File: src/rtl/lutram_fifo_if.sv
`default_nettype none
// +----------------------------------------------------------------------------+
// | lutram_fifo_if                                                             |
// | Push/pop handshake and status bundle for the 64-entry distributed-RAM FIFO |
// | Revision: 1.0                                                              |
// +----------------------------------------------------------------------------+
interface lutram_fifo_if #(
  parameter int WIDTH = 8
);
  logic [WIDTH-1:0] wrdata;
  logic             wren;
  logic             full;
  logic             almost_full;
  logic [WIDTH-1:0] rddata;
  logic             rden;
  logic             empty;
  logic [6:0]       count;
  logic             overflow;
  logic             underflow;

  // The master is the producer/consumer pair driving the FIFO.
  modport master (
    output wrdata, wren, rden,
    input  full, almost_full, rddata, empty, count, overflow, underflow
  );

  modport slave (
    input  wrdata, wren, rden,
    output full, almost_full, rddata, empty, count, overflow, underflow
  );
endinterface
`default_nettype wire

File: src/rtl/lutram_fifo.sv
`default_nettype none
// +----------------------------------------------------------------------------+
// | lutram_fifo                                                                |
// | 64-entry first-word-fall-through FIFO on per-bit 64x1 distributed RAMs     |
// | Revision: 1.0                                                              |
// +----------------------------------------------------------------------------+

// 64x1 dual-port distributed RAM: port A is synchronous write plus async read,
// port B is async read only.
module lutram_64x1d (
  input  logic       clk,
  input  logic       we_i,
  input  logic [5:0] addr_a_i,
  input  logic       d_i,
  output logic       dout_a_o,
  input  logic [5:0] addr_b_i,
  output logic       dout_b_o
);
  logic [63:0] mem_q;

  always_ff @(posedge clk) begin
    if (we_i) begin
      mem_q[addr_a_i] <= d_i;
    end
  end

  assign dout_a_o = mem_q[addr_a_i];
  assign dout_b_o = mem_q[addr_b_i];
endmodule

module lutram_fifo #(
  parameter int WIDTH       = 8,
  parameter int AFULL_LEVEL = 48
) (
  input  logic         clk,
  input  logic         reset,
  lutram_fifo_if.slave fifo
);
  localparam logic [6:0] c_DEPTH = 7'd64;
  localparam logic [6:0] c_AFULL = 7'(AFULL_LEVEL);

  logic [5:0] wr_ptr_q, wr_ptr_d;
  logic [5:0] rd_ptr_q, rd_ptr_d;
  logic [6:0] count_q, count_d;
  logic       overflow_q, overflow_d;
  logic       underflow_q, underflow_d;

  logic       w_full;
  logic       w_empty;
  logic       w_push_ok;
  logic       w_pop_ok;
  logic       w_ram_we;
  logic [WIDTH-1:0] w_rd_word;
  logic [WIDTH-1:0] w_ram_a_unused;

  assign w_full    = (count_q == c_DEPTH);
  assign w_empty   = (count_q == 7'd0);
  // Each end is gated only by its own boundary, never by the other end's request.
  assign w_push_ok = fifo.wren & ~w_full;
  assign w_pop_ok  = fifo.rden & ~w_empty;
  assign w_ram_we  = w_push_ok & ~reset;

  always_comb begin
    wr_ptr_d    = wr_ptr_q;
    rd_ptr_d    = rd_ptr_q;
    count_d     = count_q;
    overflow_d  = overflow_q | (fifo.wren & w_full);
    underflow_d = underflow_q | (fifo.rden & w_empty);

    if (w_push_ok) begin
      wr_ptr_d = wr_ptr_q + 6'd1;
    end
    if (w_pop_ok) begin
      rd_ptr_d = rd_ptr_q + 6'd1;
    end

    case ({w_push_ok, w_pop_ok})
      2'b10:   count_d = count_q + 7'd1;
      2'b01:   count_d = count_q - 7'd1;
      default: count_d = count_q;
    endcase
  end

  always_ff @(posedge clk) begin
    if (reset) begin
      wr_ptr_q    <= 6'd0;
      rd_ptr_q    <= 6'd0;
      count_q     <= 7'd0;
      overflow_q  <= 1'b0;
      underflow_q <= 1'b0;
    end else begin
      wr_ptr_q    <= wr_ptr_d;
      rd_ptr_q    <= rd_ptr_d;
      count_q     <= count_d;
      overflow_q  <= overflow_d;
      underflow_q <= underflow_d;
    end
  end

  generate
    for (genvar gi = 0; gi < WIDTH; gi++) begin : g_bit
      lutram_64x1d u_ram (
        .clk      (clk),
        .we_i     (w_ram_we),
        .addr_a_i (wr_ptr_q),
        .d_i      (fifo.wrdata[gi]),
        .dout_a_o (w_ram_a_unused[gi]),
        .addr_b_i (rd_ptr_q),
        .dout_b_o (w_rd_word[gi])
      );
    end
  endgenerate

  assign fifo.rddata      = w_rd_word;
  assign fifo.full        = w_full;
  assign fifo.empty       = w_empty;
  assign fifo.almost_full = (count_q >= c_AFULL);
  assign fifo.count       = count_q;
  assign fifo.overflow    = overflow_q;
  assign fifo.underflow   = underflow_q;
endmodule
`default_nettype wire

File: src/flat_wrapper.sv
// flat-port wrapper written by rule: the top's interface ports become plain ports
module lutram_fifo_flat 
#(
  parameter int WIDTH       = 8,
  parameter int AFULL_LEVEL = 48
)
  (clk, reset, fifo_wrdata, fifo_wren, fifo_rden, fifo_full, fifo_almost_full, fifo_rddata, fifo_empty, fifo_count, fifo_overflow, fifo_underflow);
  lutram_fifo_if #(.WIDTH(WIDTH)) fifo_i ();
  input  logic clk;
  input  logic reset;
  input wire logic [$bits(fifo_i.wrdata)-1:0] fifo_wrdata;
  input wire logic [$bits(fifo_i.wren)-1:0] fifo_wren;
  input wire logic [$bits(fifo_i.rden)-1:0] fifo_rden;
  output wire logic [$bits(fifo_i.full)-1:0] fifo_full;
  output wire logic [$bits(fifo_i.almost_full)-1:0] fifo_almost_full;
  output wire logic [$bits(fifo_i.rddata)-1:0] fifo_rddata;
  output wire logic [$bits(fifo_i.empty)-1:0] fifo_empty;
  output wire logic [$bits(fifo_i.count)-1:0] fifo_count;
  output wire logic [$bits(fifo_i.overflow)-1:0] fifo_overflow;
  output wire logic [$bits(fifo_i.underflow)-1:0] fifo_underflow;
  assign fifo_i.wrdata = fifo_wrdata;
  assign fifo_i.wren = fifo_wren;
  assign fifo_i.rden = fifo_rden;
  assign fifo_full = fifo_i.full;
  assign fifo_almost_full = fifo_i.almost_full;
  assign fifo_rddata = fifo_i.rddata;
  assign fifo_empty = fifo_i.empty;
  assign fifo_count = fifo_i.count;
  assign fifo_overflow = fifo_i.overflow;
  assign fifo_underflow = fifo_i.underflow;
  lutram_fifo #(.WIDTH(WIDTH), .AFULL_LEVEL(AFULL_LEVEL)) u_core (.clk(clk), .reset(reset), .fifo(fifo_i));
endmodule
File: config.mk
export PLATFORM = ihp-sg13g2
export DESIGN_NAME = lutram_fifo_flat
export DESIGN_NICKNAME = d
export VERILOG_FILES = /design/src/rtl/lutram_fifo_if.sv /design/src/rtl/lutram_fifo.sv /design/src/flat_wrapper.sv
export SDC_FILE = /design/constraint.sdc
export NUM_CORES = 1
export LEC_CHECK = 0
export BUFFER_PORTS_ARGS = -buffer_cell sg13g2_buf_4
export CAP_MARGIN = 20
export CELL_PAD_IN_SITES_DETAIL_PLACEMENT = 1
export CELL_PAD_IN_SITES_GLOBAL_PLACEMENT = 2
export CORE_UTILIZATION = 44
export DETAILED_ROUTE_END_ITERATION = 12
export PLACE_DENSITY = 0.88
export SYNTH_ARGS = -nofsm -noshare
export SYNTH_HDL_FRONTEND = slang
export SYNTH_SLANG_ARGS = --single-unit
File: constraint.sdc
create_clock -name clk -period 1.6 [get_ports clk]
set_clock_uncertainty 0.2 [all_clocks]
set_input_delay 0.24 -clock clk [delete_from_list [all_inputs] [get_ports clk]]
set_output_delay 0.24 -clock clk [all_outputs]
set_load 0.03 [all_outputs]
==> key figures, run 1 <==
Outcome
  – Outcome: finished with violations
  – Violated checks: fanout limit, setup timing

Synth
  – Mapped Avg Cell Area: 26.8 sq um
  – Cells after synthesis: 1760
  – YS warnings: 1
  – Yosys top cell by area: dfrbpq_1
  – Synth Register Bits: 533
  – Main synth FF type: dfrbpq_1
  – Mapped Area: 0.0472 sq mm
  – Cell variety after synth: 41
  – Seq/Total Area, Yosys: 0.554
  – Synth top area share: 0.554
  – Leading post-synthesis cells by cell area: dfrbpq_1, mux2_1, mux4_1

Finish
  – Fin nets: 2651
  – Fillers: 6018
  – Share of layout cells above drive strength 1: 0.172
  – Area growth from synthesis to layout: 25.4%
  – Antenna cells: 0

Flow run
  – MaxCap Viol Count: 0

Route
  – Routed length per instance: 37.1 um
  – # DRC: 0
  – Detail Route Antenna Nets: 0
  – Initial drt markers: 703
  – Drt pass-1 iters: 4
  – Vias: 16000
  – Final wirelength: 98.3 mm
  – Via density per instance: 6.03

Pwr
  – Switch Pwr: 6.58 mW
  – Leak: 3190 nW
  – Combinational share of power: 0.166
  – Net Sw Frac: 0.173
  – Total Power: 38.1 mW
  – Cell Int Power: 31.5 mW
  – Power share of the clock group: 0.344
  – PD cells: 644 mW/mm^2
  – Max VDD drop: 13200 uV
  – Reg power frac: 0.490

Setup path
  – Max FO, Critical Path: 8
  – Worst path buffer plus inverter count: 5
  – CP endpoint kind: primary output
  – Worst Path Required: 1160 ps
  – Crit-path leading delay family: buffers and inverters
  – Crit Path Class: flip-flop to primary output
  – Critical Path, Cell by Cell: buf_16 > buf_2 > buf_16 > mux4_1 > a22oi_1 > nand2_2 > a22oi_1 > buf_2 > nand3_1 > buf_4
  – Crit-path slowest cell: dfrbpq_2
  – CP max stage delay: 230 ps
  – Critical path arrival: 1880 ps
  – CP startpoint kind: flip-flop

Clock tree
  – Clock sink count: 533
  – CTS buffer count: 84
  – CTS Root Cell: buf_16
  – Clock Latency Late Sink: 350 ps
  – TritonCTS clock tree: built
  – Htree depth: 4
  – Reg clk slew, reported paths: 20 ps
  – CTS max path bufs: 3

Timing
  – Final Hold Vio Count: 0
  – Setup ws final: -719 ps
  – Slew headroom: 0.858
  – Fin. max-slew vios: 0
  – Slew @ Worst Pin: 356 ps
  – Minimum clock period: 2320 ps
  – Fmax: 431 MHz
  – Final setup violation count: 402
  – RSZ-0062 raised after global routing: yes
  – WHS: 86.6 ps
  – Period utilisation layout: 1.45
  – Max-fanout violation count: 1

Placement
  – Routability cong.: 0.477
  – HPWL Detailed: 71.1 mm
  – IO Port Bufs: 31

Global routing
  – First-pass GRT wire length: 144 mm
  – Gr ovfl total: 0
  – Initial antenna violation count: 0
  – Vias in the first global route: 17900
  – Total GRT Usage: 0.0967
  – Largest net degree at the start of global routing: 17

Floorplan
  – Tap cell count: 0
  – Die area: 0.131 sq mm
  – Initial Util: 0.444
  – Rows: 86
  – IO Pins: 32
  – Die W: 362 um
  – Die height: 362 um
  – Core footprint: 0.106 sq mm

Hold path
  – Hold Crit Class: flip-flop to flip-flop
-- final timing paths --
path	startpoint	end	slack (ps)	depth (start not counted)
worst min register to register	u_core.fifo.underflow	u_core.fifo.underflow	90	2
worst max register to register	u_core.fifo.count[4]	u_core.g_bit[6].u_ram.mem_q[60]	-100	11
worst max-delay path	u_core.rd_ptr_q[0]	fifo_rddata[6]	-720	10
worst min-delay path	u_core.fifo.underflow	u_core.fifo.underflow	90	2
-- cell families (layout without fill, tap and decap cells) --
group,Yosys count,count (layout),share of synthesized area
other,1,533,0.000154
buffers and inverters,233,592,0.0728
muxes,648,648,0.304
AOI/OAI and AO/OA,83,83,0.0184
xor gates and xnor gates,13,13,0.00400
DFF,533,533,0.554
and+or+nand+nor,249,249,0.0473
-- synthesized netlist by cell type (10+ instances only) --
master	count
buf_2	27
dfrbpq_1	533
nand2_2	10
nor2b_1	19
nor2_1	30
nor2_2	21
nand4_1	10
nand3_1	20
a22oi_1	57
buf_8	91
buf_1	91
o21ai_1	13
mux4_1	129
nand2_1	82
a21oi_1	10
nand2b_1	17
mux2_1	519
-- worst register-to-register path, stage delays in order (launching register included) --
cell and delay [ps]:
dfrbpq_2 190, nor4_2 220, nand3_1 120, buf_4 120
buf_8 70, nand2_2 60, buf_1 90, nor3_2 40
buf_8 100, nand2_2 60, buf_8 110, mux2_1 170
-- power by group through the flow --
| stage | Clock [mW] | Combinational [mW] | Sequential [mW] |
|---|---|---|---|
| 3_3_place_gp | 0 | 5.62 | 18.8 |
| 2_1_floorplan | 0 | 4.34 | 18.8 |
| 6_report | 13.1 | 6.33 | 18.7 |
| 3_5_place_dp | 0 | 5.68 | 18.8 |
| 5_1_grt | 13.7 | 6.59 | 18.7 |
| 4_1_cts | 13.2 | 5.91 | 18.7 |
-- cell type report --
cell class / instances / area (sq um) / area share
Multi-Input combinational cell: 993 / 17900 / 0.302
Inverter: 10 / 70.8 / 0.00120
Tie cell: 533 / 3870 / 0.0654
Timing Repair Buffer: 484 / 6790 / 0.115
Sequential cell: 533 / 26100 / 0.442
Clock buffer: 98 / 4420 / 0.0748
-- through the flow --
stage / utilization / TNS (ps) / worst slack (ps) / instances / instance area [sq um]
6_report: 0.557 / -23080 / -719 / 2651 / 59200
3_5_place_dp: 0.500 / -10420 / -473 / 2499 / 53100
4_1_cts: 0.549 / -6390 / -774 / 2623 / 58300
2_1_floorplan: - / -1660 / -35.5 / 2292 / 51200
5_1_grt: 0.557 / -73360 / -878 / 2651 / 59200
3_3_place_gp: 0.500 / -6140 / -463 / 2499 / 53100
-- per-layer routing --
layer / GRT usage / routed length (um)
Metal2: 0.239 / 54200
Metal3: 0.155 / 42400
Metal4: 0.000931 / 1660
Metal5: 0 / 105
-- flip-flops by register name, summed over array words and instances (netlist names) --
| register | cells |
|---|---|
| u_core.g_bit.u_ram.mem_q | 512 |
| u_core.wr_ptr_q | 6 |
| u_core.fifo.count | 7 |
| u_core.fifo.underflow | 1 |
| u_core.rd_ptr_q | 6 |
| u_core.fifo.overflow | 1 |
-- what timing repair did --
item	in CTS	in global routing
gates resized for setup	53	103
pin swaps	30	51
setup buffers	16	30
setup endpoints to repair	140	531
hold buffers	11	0
endpoints found under the hold margin	32	0
-- layout by cell type (no fill, tap or decap), drive strengths merged, types with 8 or more instances in the layout --
cell | netlist | layout
buf | 222 | 571
tiehi | 1 | 533
dfrbpq | 533 | 533
mux2 | 519 | 519
mux4 | 129 | 129
nand2 | 92 | 92
a22oi | 57 | 57
nor2 | 51 | 51
nor2b | 21 | 21
nand3 | 20 | 20
nand2b | 17 | 17
o21ai | 13 | 13
dlygate4sd3 | 0 | 11
nand4 | 10 | 10
a21oi | 10 | 10
inv | 10 | 10
and2 | 9 | 9
nor3 | 9 | 9
xor2 | 8 | 8
No activity file was read; power rests on OpenSTA's default activity.
==> run 2, diff against run 1 <==
--- a/config.mk
+++ b/config.mk
@@ -5,13 +5,14 @@
 export SDC_FILE = /design/constraint.sdc
 export NUM_CORES = 1
 export LEC_CHECK = 0
+export ABC_AREA = 1
 export BUFFER_PORTS_ARGS = -buffer_cell sg13g2_buf_4
 export CAP_MARGIN = 20
 export CELL_PAD_IN_SITES_DETAIL_PLACEMENT = 1
 export CELL_PAD_IN_SITES_GLOBAL_PLACEMENT = 2
-export CORE_UTILIZATION = 44
+export CORE_UTILIZATION = 39
 export DETAILED_ROUTE_END_ITERATION = 12
-export PLACE_DENSITY = 0.88
+export PLACE_DENSITY = 0.89
 export SYNTH_ARGS = -nofsm -noshare
 export SYNTH_HDL_FRONTEND = slang
 export SYNTH_SLANG_ARGS = --single-unit
==> key figures, run 2 <==
Setup path
  – Reg2reg path depth: 14 (was 11)
  – Critical path endpoint: fifo_rddata[7] (was fifo_rddata[6])
  – Cell depth of the worst setup path: 12 (was 10)
  – Reg-to-Reg Start: u_core.fifo.count[3] (was u_core.fifo.count[4])
  – Max FO, Critical Path: 8 (unchanged)
  – Worst Path Required: 1160 ps (about the same)
  – Crit-path leading delay family: simple AND/OR/NAND/NOR gates (was buffers and inverters)
  – R2r setup slk: -170 ps (was -100 ps)
  – Crit-path slowest cell: dfrbpq_2 (unchanged)
  – Critical path arrival: 1930 ps (was 1880 ps)
  – Most frequent CP cell: buf_8
  – Critical Path, Cell by Cell: nor2_2 > buf_2 > buf_8 > buf_16 > buf_8 > a22oi_1 > a21oi_1 > o21ai_1 > nand3_1 > nand3_1 > nand2_2 > buf_8 (was buf_16 > buf_2 > buf_16 > mux4_1 > a22oi_1 > nand2_2 > a22oi_1 > buf_2 > nand3_1 > buf_4)
  – Crit path from: u_core.rd_ptr_q[0] (unchanged)
  – CP endpoint kind: primary output (unchanged)
  – CP startpoint kind: flip-flop (unchanged)
  – R2r endpoint: u_core.g_bit[1].u_ram.mem_q[16] (was u_core.g_bit[6].u_ram.mem_q[60])
  – CP max stage delay: 250 ps (was 230 ps)
  – Worst path buffer plus inverter count: 5 (unchanged)
  – Crit Path Class: flip-flop to primary output (unchanged)

Finish
  – Fillers: 7943 (was 6018)
  – Max reg flops: 512 (unchanged)
  – Area growth from synthesis to layout: 35.7% (was 25.4%)
  – Final core occ: 0.533 (was 0.557)
  – Commonest cells after routing, fill and taps aside: o21ai_1, tiehi, dfrbpq_1, nand2_1, buf_1 (was tiehi, dfrbpq_1, mux2_1, buf_1, buf_8)
  – Fin nets: 3999 (was 2651)
  – Largest Register: u_core.g_bit.u_ram.mem_q (unchanged)
  – Leading cell type in the layout, fill and taps excluded: o21ai_1 (was tiehi)
  – Non-filler cells, final: 3999 (was 2651)
  – Share of layout cells above drive strength 1: 0.224 (was 0.172)
  – Antenna cells: 0 (unchanged)

Route
  – Drt pass-1 iters: 5 (was 4)
  – Detail Route Antenna Nets: 0 (unchanged)
  – Initial drt markers: 1301 (was 703)
  – Metal4 WL: 3.35 mm (was 1.66 mm)
  – Metal3 WL: 52.2 mm (was 42.4 mm)
  – Vias: 23200 (was 16000)
  – # DRC: 0 (unchanged)
  – Routed length per instance: 30.7 um (was 37.1 um)
  – DRT Metal2 WL: 67.0 mm (was 54.2 mm)
  – Final wirelength: 123 mm (was 98.3 mm)
  – Via density per instance: 5.79 (was 6.03)

Timing
  – Max-fanout violation count: 1 (unchanged)
  – RSZ-0062 raised after global routing: yes (unchanged)
  – Fmax: 421 MHz (was 431 MHz)
  – Setup ws final: -775 ps (was -719 ps)
  – Fin. max-slew vios: 0 (unchanged)
  – Period utilisation layout: 1.48 (was 1.45)
  – Slew @ Worst Pin: 382 ps (was 356 ps)
  – Final Hold Vio Count: 0 (unchanged)
  – Final setup violation count: 479 (was 402)
  – Slew headroom: 0.848 (was 0.858)
  – Minimum clock period: 2370 ps (was 2320 ps)

Outcome
  – Outcome: finished with violations (unchanged)
  – Violated checks: fanout limit, setup timing (unchanged)

Synth
  – Count leader, synth: nand2_1 (was dfrbpq_1)
  – Mapped Avg Cell Area: 16.3 sq um (was 26.8 sq um)
  – Synth top area share: 0.547 (was 0.554)
  – Main synth FF type: dfrbpq_1 (unchanged)
  – Cell variety after synth: 31 (was 41)
  – Seq/Total Area, Yosys: 0.547 (was 0.554)
  – Cells after synthesis: 2928 (was 1760)
  – Leading post-synthesis cells by cell area: dfrbpq_1, o21ai_1, nand2_1 (was dfrbpq_1, mux2_1, mux4_1)
  – Synth Register Bits: 533 (unchanged)
  – Mapped Area: 0.0477 sq mm (was 0.0472 sq mm)
  – Yosys top cell by area: dfrbpq_1 (unchanged)
  – YS warnings: 1 (unchanged)
  – Post-synth top cells: nand2_1, o21ai_1, dfrbpq_1, nand3_1, nand2b_1 (was dfrbpq_1, mux2_1, mux4_1, buf_1, buf_8)

Clock tree
  – CTS Root Cell: buf_16 (unchanged)
  – Clock Latency Late Sink: 340 ps (was 350 ps)
  – Reg clk slew, reported paths: 30 ps (was 20 ps)
  – Htree depth: 4 (unchanged)
  – CTS max path bufs: 3 (unchanged)
  – Clock sink count: 533 (unchanged)
  – CTS buffer count: 84 (unchanged)
  – TritonCTS clock tree: built (unchanged)

Hold path
  – Worst Hold Path Cells: 4 (was 2)
  – Hold Crit Class: input pin to flip-flop (was flip-flop to flip-flop)

Pwr
  – Switch Pwr: 7.32 mW (was 6.58 mW)
  – Power share of the clock group: 0.356 (was 0.344)
  – PD cells: 571 mW/mm^2 (was 644 mW/mm^2)
  – Reg power frac: 0.505 (was 0.490)
  – Net Sw Frac: 0.198 (was 0.173)
  – Max VDD drop: 20500 uV (was 13200 uV)
  – Combinational share of power: 0.140 (was 0.166)
  – Leak: 3650 nW (was 3190 nW)
  – Cell Int Power: 29.7 mW (was 31.5 mW)

Floorplan
  – Die area: 0.148 sq mm (was 0.131 sq mm)
  – Initial Util: 0.393 (was 0.444)
  – Rows: 92 (was 86)
  – Core footprint: 0.122 sq mm (was 0.106 sq mm)
  – Die height: 385 um (was 362 um)
  – IO Pins: 32 (unchanged)
  – Tap cell count: 0 (unchanged)
  – Die W: 385 um (was 362 um)

Placement
  – Placed cells: 3800 (was 2499)
  – IO Port Bufs: 31 (unchanged)
  – HPWL Detailed: 88.2 mm (was 71.1 mm)
  – Routability cong.: 0.471 (was 0.477)

Global routing
  – Vias in the first global route: 23900 (was 17900)
  – First-pass GRT wire length: 178 mm (was 144 mm)
  – Total GRT Usage: 0.103 (was 0.0967)
  – Initial antenna violation count: 0 (unchanged)
  – Largest net degree at the start of global routing: 17 (unchanged)
  – Gr ovfl total: 0 (unchanged)

Flow run
  – MaxCap Viol Count: 0 (unchanged)
[run 2: worst min-delay path by stage]
stage / to / slack, ps / startpoint
floorplan: u_core.g_bit[5].u_ram.mem_q[40] / 60 / u_core.g_bit[5].u_ram.mem_q[40]
global placement: u_core.g_bit[6].u_ram.mem_q[21] / 70 / u_core.g_bit[6].u_ram.mem_q[21]
detailed placement: u_core.g_bit[4].u_ram.mem_q[28] / 80 / u_core.g_bit[4].u_ram.mem_q[28]
CTS: u_core.g_bit[7].u_ram.mem_q[41] / 10 / fifo_wrdata[7]
global route: u_core.g_bit[7].u_ram.mem_q[41] / 20 / fifo_wrdata[7]
finish: u_core.g_bit[7].u_ram.mem_q[10] / 40 / fifo_wrdata[7]
[run 2: stage by stage]
| stage | setup slack, ps | total power [mW] | setup TNS [ps] | instance area [sq um] | hold WS [ps] |
|---|---|---|---|---|---|
| floorplan | -90.6 | 21.1 | -6640 | 52700 | 64.0 |
| global placement | -512 | 23.1 | -7440 | 55900 | 73.4 |
| detailed placement | -690 | 23.2 | -16050 | 55900 | 77.9 |
| CTS | -768 | 36.7 | -23030 | 62300 | 13.7 |
| global route | -982 | 38.0 | -95130 | 64700 | 18.8 |
| finish | -775 | 37.0 | -29930 | 64700 | 42.6 |
[run 2: worst min-delay path, delay by kind of cell]
family	cells	cell delay, ps
buf+inv	3	240
compound gates	1	60
[run 2: cell families (layout without fill, tap and decap cells)]
kind of cell    after synthesis  after routing  share of synthesized area
compound gates              740            740                      0.145
xor+xnor                      5              5                    0.00152
buf+inv                     362            901                     0.0867
flops                       533            533                      0.547
mux                           3              3                    0.00114
other cells                   1            533                   0.000152
simple gates               1284           1284                      0.219
[run 2: cell type report]
class / count / area (sq um) / share of cell area
repair buffers: 764 / 11500 / 0.178
clock buffers: 98 / 4420 / 0.0684
inverters: 39 / 261 / 0.00404
flip-flops and latches: 533 / 26100 / 0.404
multi-input cells: 2032 / 18500 / 0.286
tie cells: 533 / 3870 / 0.0598
[run 2: layer usage]
metal | share of wire | up-vias | GRT usage
Metal4 | 0.027 | 6 | 0.00113
Metal1 | - | 11800 | -
Metal5 | 0.00057 | - | 0
Metal2 | 0.55 | 10900 | 0.256
Metal3 | 0.43 | 407 | 0.164
[run 2: power groups by stage]
| stage | registers, mW | clock network [mW] | logic [mW] |
|---|---|---|---|
| after global placement | 18.8 | 0 | 4.32 |
| after floorplan | 18.8 | 0 | 2.30 |
| after detailed placement | 18.8 | 0 | 4.40 |
| after CTS | 18.7 | 13.2 | 4.84 |
| after global routing | 18.7 | 13.7 | 5.60 |
| final | 18.7 | 13.1 | 5.17 |
[run 2: repair_timing]
action / CTS / global route
setup endpoints to repair: 347 / 535
endpoints found under the hold margin: 9 / 0
setup buffers: 47 / 63
gates resized for setup: 227 / 292
pin swaps: 54 / 61
hold buffers: 7 / 0
==> run 3, diff against run 2 <==
--- a/config.mk
+++ b/config.mk
@@ -12,7 +12,7 @@
 export CELL_PAD_IN_SITES_GLOBAL_PLACEMENT = 2
 export CORE_UTILIZATION = 39
 export DETAILED_ROUTE_END_ITERATION = 12
-export PLACE_DENSITY = 0.89
+export PLACE_DENSITY = 0.86
 export SYNTH_ARGS = -nofsm -noshare
 export SYNTH_HDL_FRONTEND = slang
 export SYNTH_SLANG_ARGS = --single-unit
==> key figures, run 3 (synthesized netlist as in run 2, its figures left out) <==
Outcome
  – Outcome: finished with violations (unchanged)
  – Violated checks: fanout limit, setup timing (unchanged)

Setup path
  – Max FO, Critical Path: 8 (unchanged)
  – CP endpoint kind: primary output (unchanged)
  – R2r setup slk: -210 ps (was -170 ps)
  – Crit Path Class: flip-flop to primary output (unchanged)
  – Reg-to-Reg Start: u_core.fifo.count[2] (was u_core.fifo.count[3])
  – Worst Path Required: 1160 ps (about the same)
  – CP startpoint kind: flip-flop (unchanged)
  – R2r endpoint: u_core.fifo.count[6] (was u_core.g_bit[1].u_ram.mem_q[16])
  – Reg2reg path depth: 18 (was 14)
  – Critical path arrival: 1940 ps (was 1930 ps)

Pwr
  – Leak: 3680 nW (was 3650 nW)
  – Max VDD drop: 11900 uV (was 20500 uV)
  – PD cells: 577 mW/mm^2 (was 571 mW/mm^2)

Floorplan
  – Die area: 0.148 sq mm (unchanged)
  – Initial Util: 0.393 (unchanged)
  – IO Pins: 32 (unchanged)
  – Die height: 385 um (unchanged)
  – Tap cell count: 0 (unchanged)
  – Die W: 385 um (unchanged)
  – Rows: 92 (unchanged)
  – Core footprint: 0.122 sq mm (unchanged)

Global routing
  – Gr ovfl total: 0 (unchanged)
  – Largest net degree at the start of global routing: 17 (unchanged)
  – First-pass GRT wire length: 183 mm (was 178 mm)
  – Initial antenna violation count: 0 (unchanged)
  – Total GRT Usage: 0.106 (was 0.103)
  – Vias in the first global route: 24400 (was 23900)

Timing
  – Slew @ Worst Pin: 398 ps (was 382 ps)
  – Setup ws final: -782 ps (was -775 ps)
  – Max-fanout violation count: 1 (unchanged)
  – Period utilisation layout: 1.49 (was 1.48)
  – Minimum clock period: 2380 ps (was 2370 ps)
  – Fmax: 420 MHz (was 421 MHz)
  – Slew headroom: 0.841 (was 0.848)
  – Setup TNS: -37330 ps (was -29930 ps)
  – Fin. max-slew vios: 0 (unchanged)
  – Final setup violation count: 368 (was 479)
  – RSZ-0062 raised after global routing: yes (unchanged)
  – Final Hold Vio Count: 0 (unchanged)
  – WHS: 82.3 ps (was 42.6 ps)

Finish
  – Largest Register: u_core.g_bit.u_ram.mem_q (unchanged)
  – Fin nets: 3979 (was 3999)
  – Area growth from synthesis to layout: 33.3% (was 35.7%)
  – Leading cell type in the layout, fill and taps excluded: o21ai_1 (unchanged)
  – Share of layout cells above drive strength 1: 0.205 (was 0.224)
  – Antenna cells: 0 (unchanged)
  – Commonest cells after routing, fill and taps aside: o21ai_1, tiehi, dfrbpq_1, nand2_1, buf_1 (unchanged)
  – Final Cell Area: 0.0636 sq mm (was 0.0647 sq mm)
  – Max reg flops: 512 (unchanged)

Route
  – # DRC: 0 (unchanged)
  – Metal4 WL: 5.16 mm (was 3.35 mm)
  – Final wirelength: 125 mm (was 123 mm)
  – Via density per instance: 5.93 (was 5.79)
  – Drt pass-1 iters: 5 (unchanged)
  – Top Metal Used: Metal5 (unchanged)
  – Initial drt markers: 1297 (was 1301)
  – DRT Metal2 WL: 67.8 mm (was 67.0 mm)
  – Routed length per instance: 31.3 um (was 30.7 um)
  – Metal3 WL: 51.6 mm (was 52.2 mm)
  – Vias: 23600 (was 23200)
  – Detail Route Antenna Nets: 0 (unchanged)

Clock tree
  – Reg clk slew, reported paths: 20 ps (was 30 ps)
  – Clock sink count: 533 (unchanged)
  – CTS Root Cell: buf_16 (unchanged)
  – CTS max path bufs: 3 (unchanged)
  – CTS buffer count: 84 (unchanged)
  – Clock Latency Late Sink: 340 ps (about the same)
  – Htree depth: 4 (unchanged)
  – TritonCTS clock tree: built (unchanged)

Placement
  – HPWL Detailed: 92.2 mm (was 88.2 mm)
  – Post-Place Cell Area: 0.0556 sq mm (was 0.0559 sq mm)
  – Routability cong.: 0.455 (was 0.471)
  – IO Port Bufs: 31 (unchanged)

Flow run
  – MaxCap Viol Count: 0 (unchanged)

Hold path
  – Min-delay src: u_core.g_bit[0].u_ram.mem_q[21] (was fifo_wrdata[7])
  – Worst Hold Path Cells: 2 (was 4)
  – Hold Crit Class: flip-flop to flip-flop (was input pin to flip-flop)
  – Endpoint, Worst Hold: u_core.g_bit[0].u_ram.mem_q[21] (was u_core.g_bit[7].u_ram.mem_q[10])
==> run 3: changes by cell type in the layout (fill, tap and decap cells not counted), moves of 8 or more <==
cell / change
buf_2: -8
nand2_2: -40
buf_4: +11
buf_16: -8
buf_8: -34
nand2_1: +40
buf_1: +21
==> run 3: metrics by stage <==
step | utilization | total power, mW | cells | setup slack [ps]
floorplan | - | 21.1 | 3460 | -90.6
global placement | 0.457 | 23.0 | 3797 | -568
detailed placement | 0.457 | 23.1 | 3797 | -580
CTS | 0.502 | 36.6 | 3927 | -805
global route | 0.523 | 37.8 | 3979 | -937
finish | 0.523 | 36.7 | 3979 | -782
==> run 3: per-layer routing <==
metal,track usage,vias up
Metal5,0,-
Metal4,0.00395,7
Metal3,0.162,599
Metal2,0.268,11200
Metal1,-,11800
==> run 3: power breakdown <==
group	switching, mW	internal (mW)
logic	2.88	2.05
clock network	4.29	8.84
registers	0.147	18.5
total	7.32	29.4
==> run 3: worst max-delay path by stage <==
stage	to	from	slack (ps)
5_1_grt	fifo_rddata[3]	u_core.rd_ptr_q[0]	-940
6_report	fifo_rddata[4]	u_core.rd_ptr_q[0]	-780
3_3_place_gp	fifo_rddata[3]	u_core.rd_ptr_q[0]	-570
4_1_cts	fifo_rddata[6]	u_core.rd_ptr_q[0]	-800
3_5_place_dp	fifo_rddata[3]	u_core.rd_ptr_q[0]	-580
2_1_floorplan	u_core.fifo.count[6]	u_core.fifo.count[4]	-90
==> run 3: worst max-delay path, stage by stage (launching register included) <==
cell and delay, ps:
dfrbpq_2 230, inv_2 80, buf_16 110, buf_16 80
buf_16 70, buf_1 80, nand2b_1 50, nand3_1 120
nand3_1 110, nand3_1 180, nand3_1 160, nand3_1 150
nand2_2 80, buf_4 120
==> run 3: area by class of cell <==
cell class | instances | area, sq um
Clock buffer | 98 | 4420
Fill cell | 8034 | 57900
Inverter | 39 | 243
Multi-Input combinational cell | 2032 | 18400
Sequential cell | 533 | 26100
Tie cell | 533 | 3870
Timing Repair Buffer | 744 | 10600
==> run 3: repair_timing <==
item                                    4_1_cts  5_1_grt
hold buffers                                  5        0
gates resized for setup                     113      290
endpoints found under the setup margin      207      458
setup buffers                                30       57
pin swaps                                    47       62
endpoints found under the hold margin         7        0
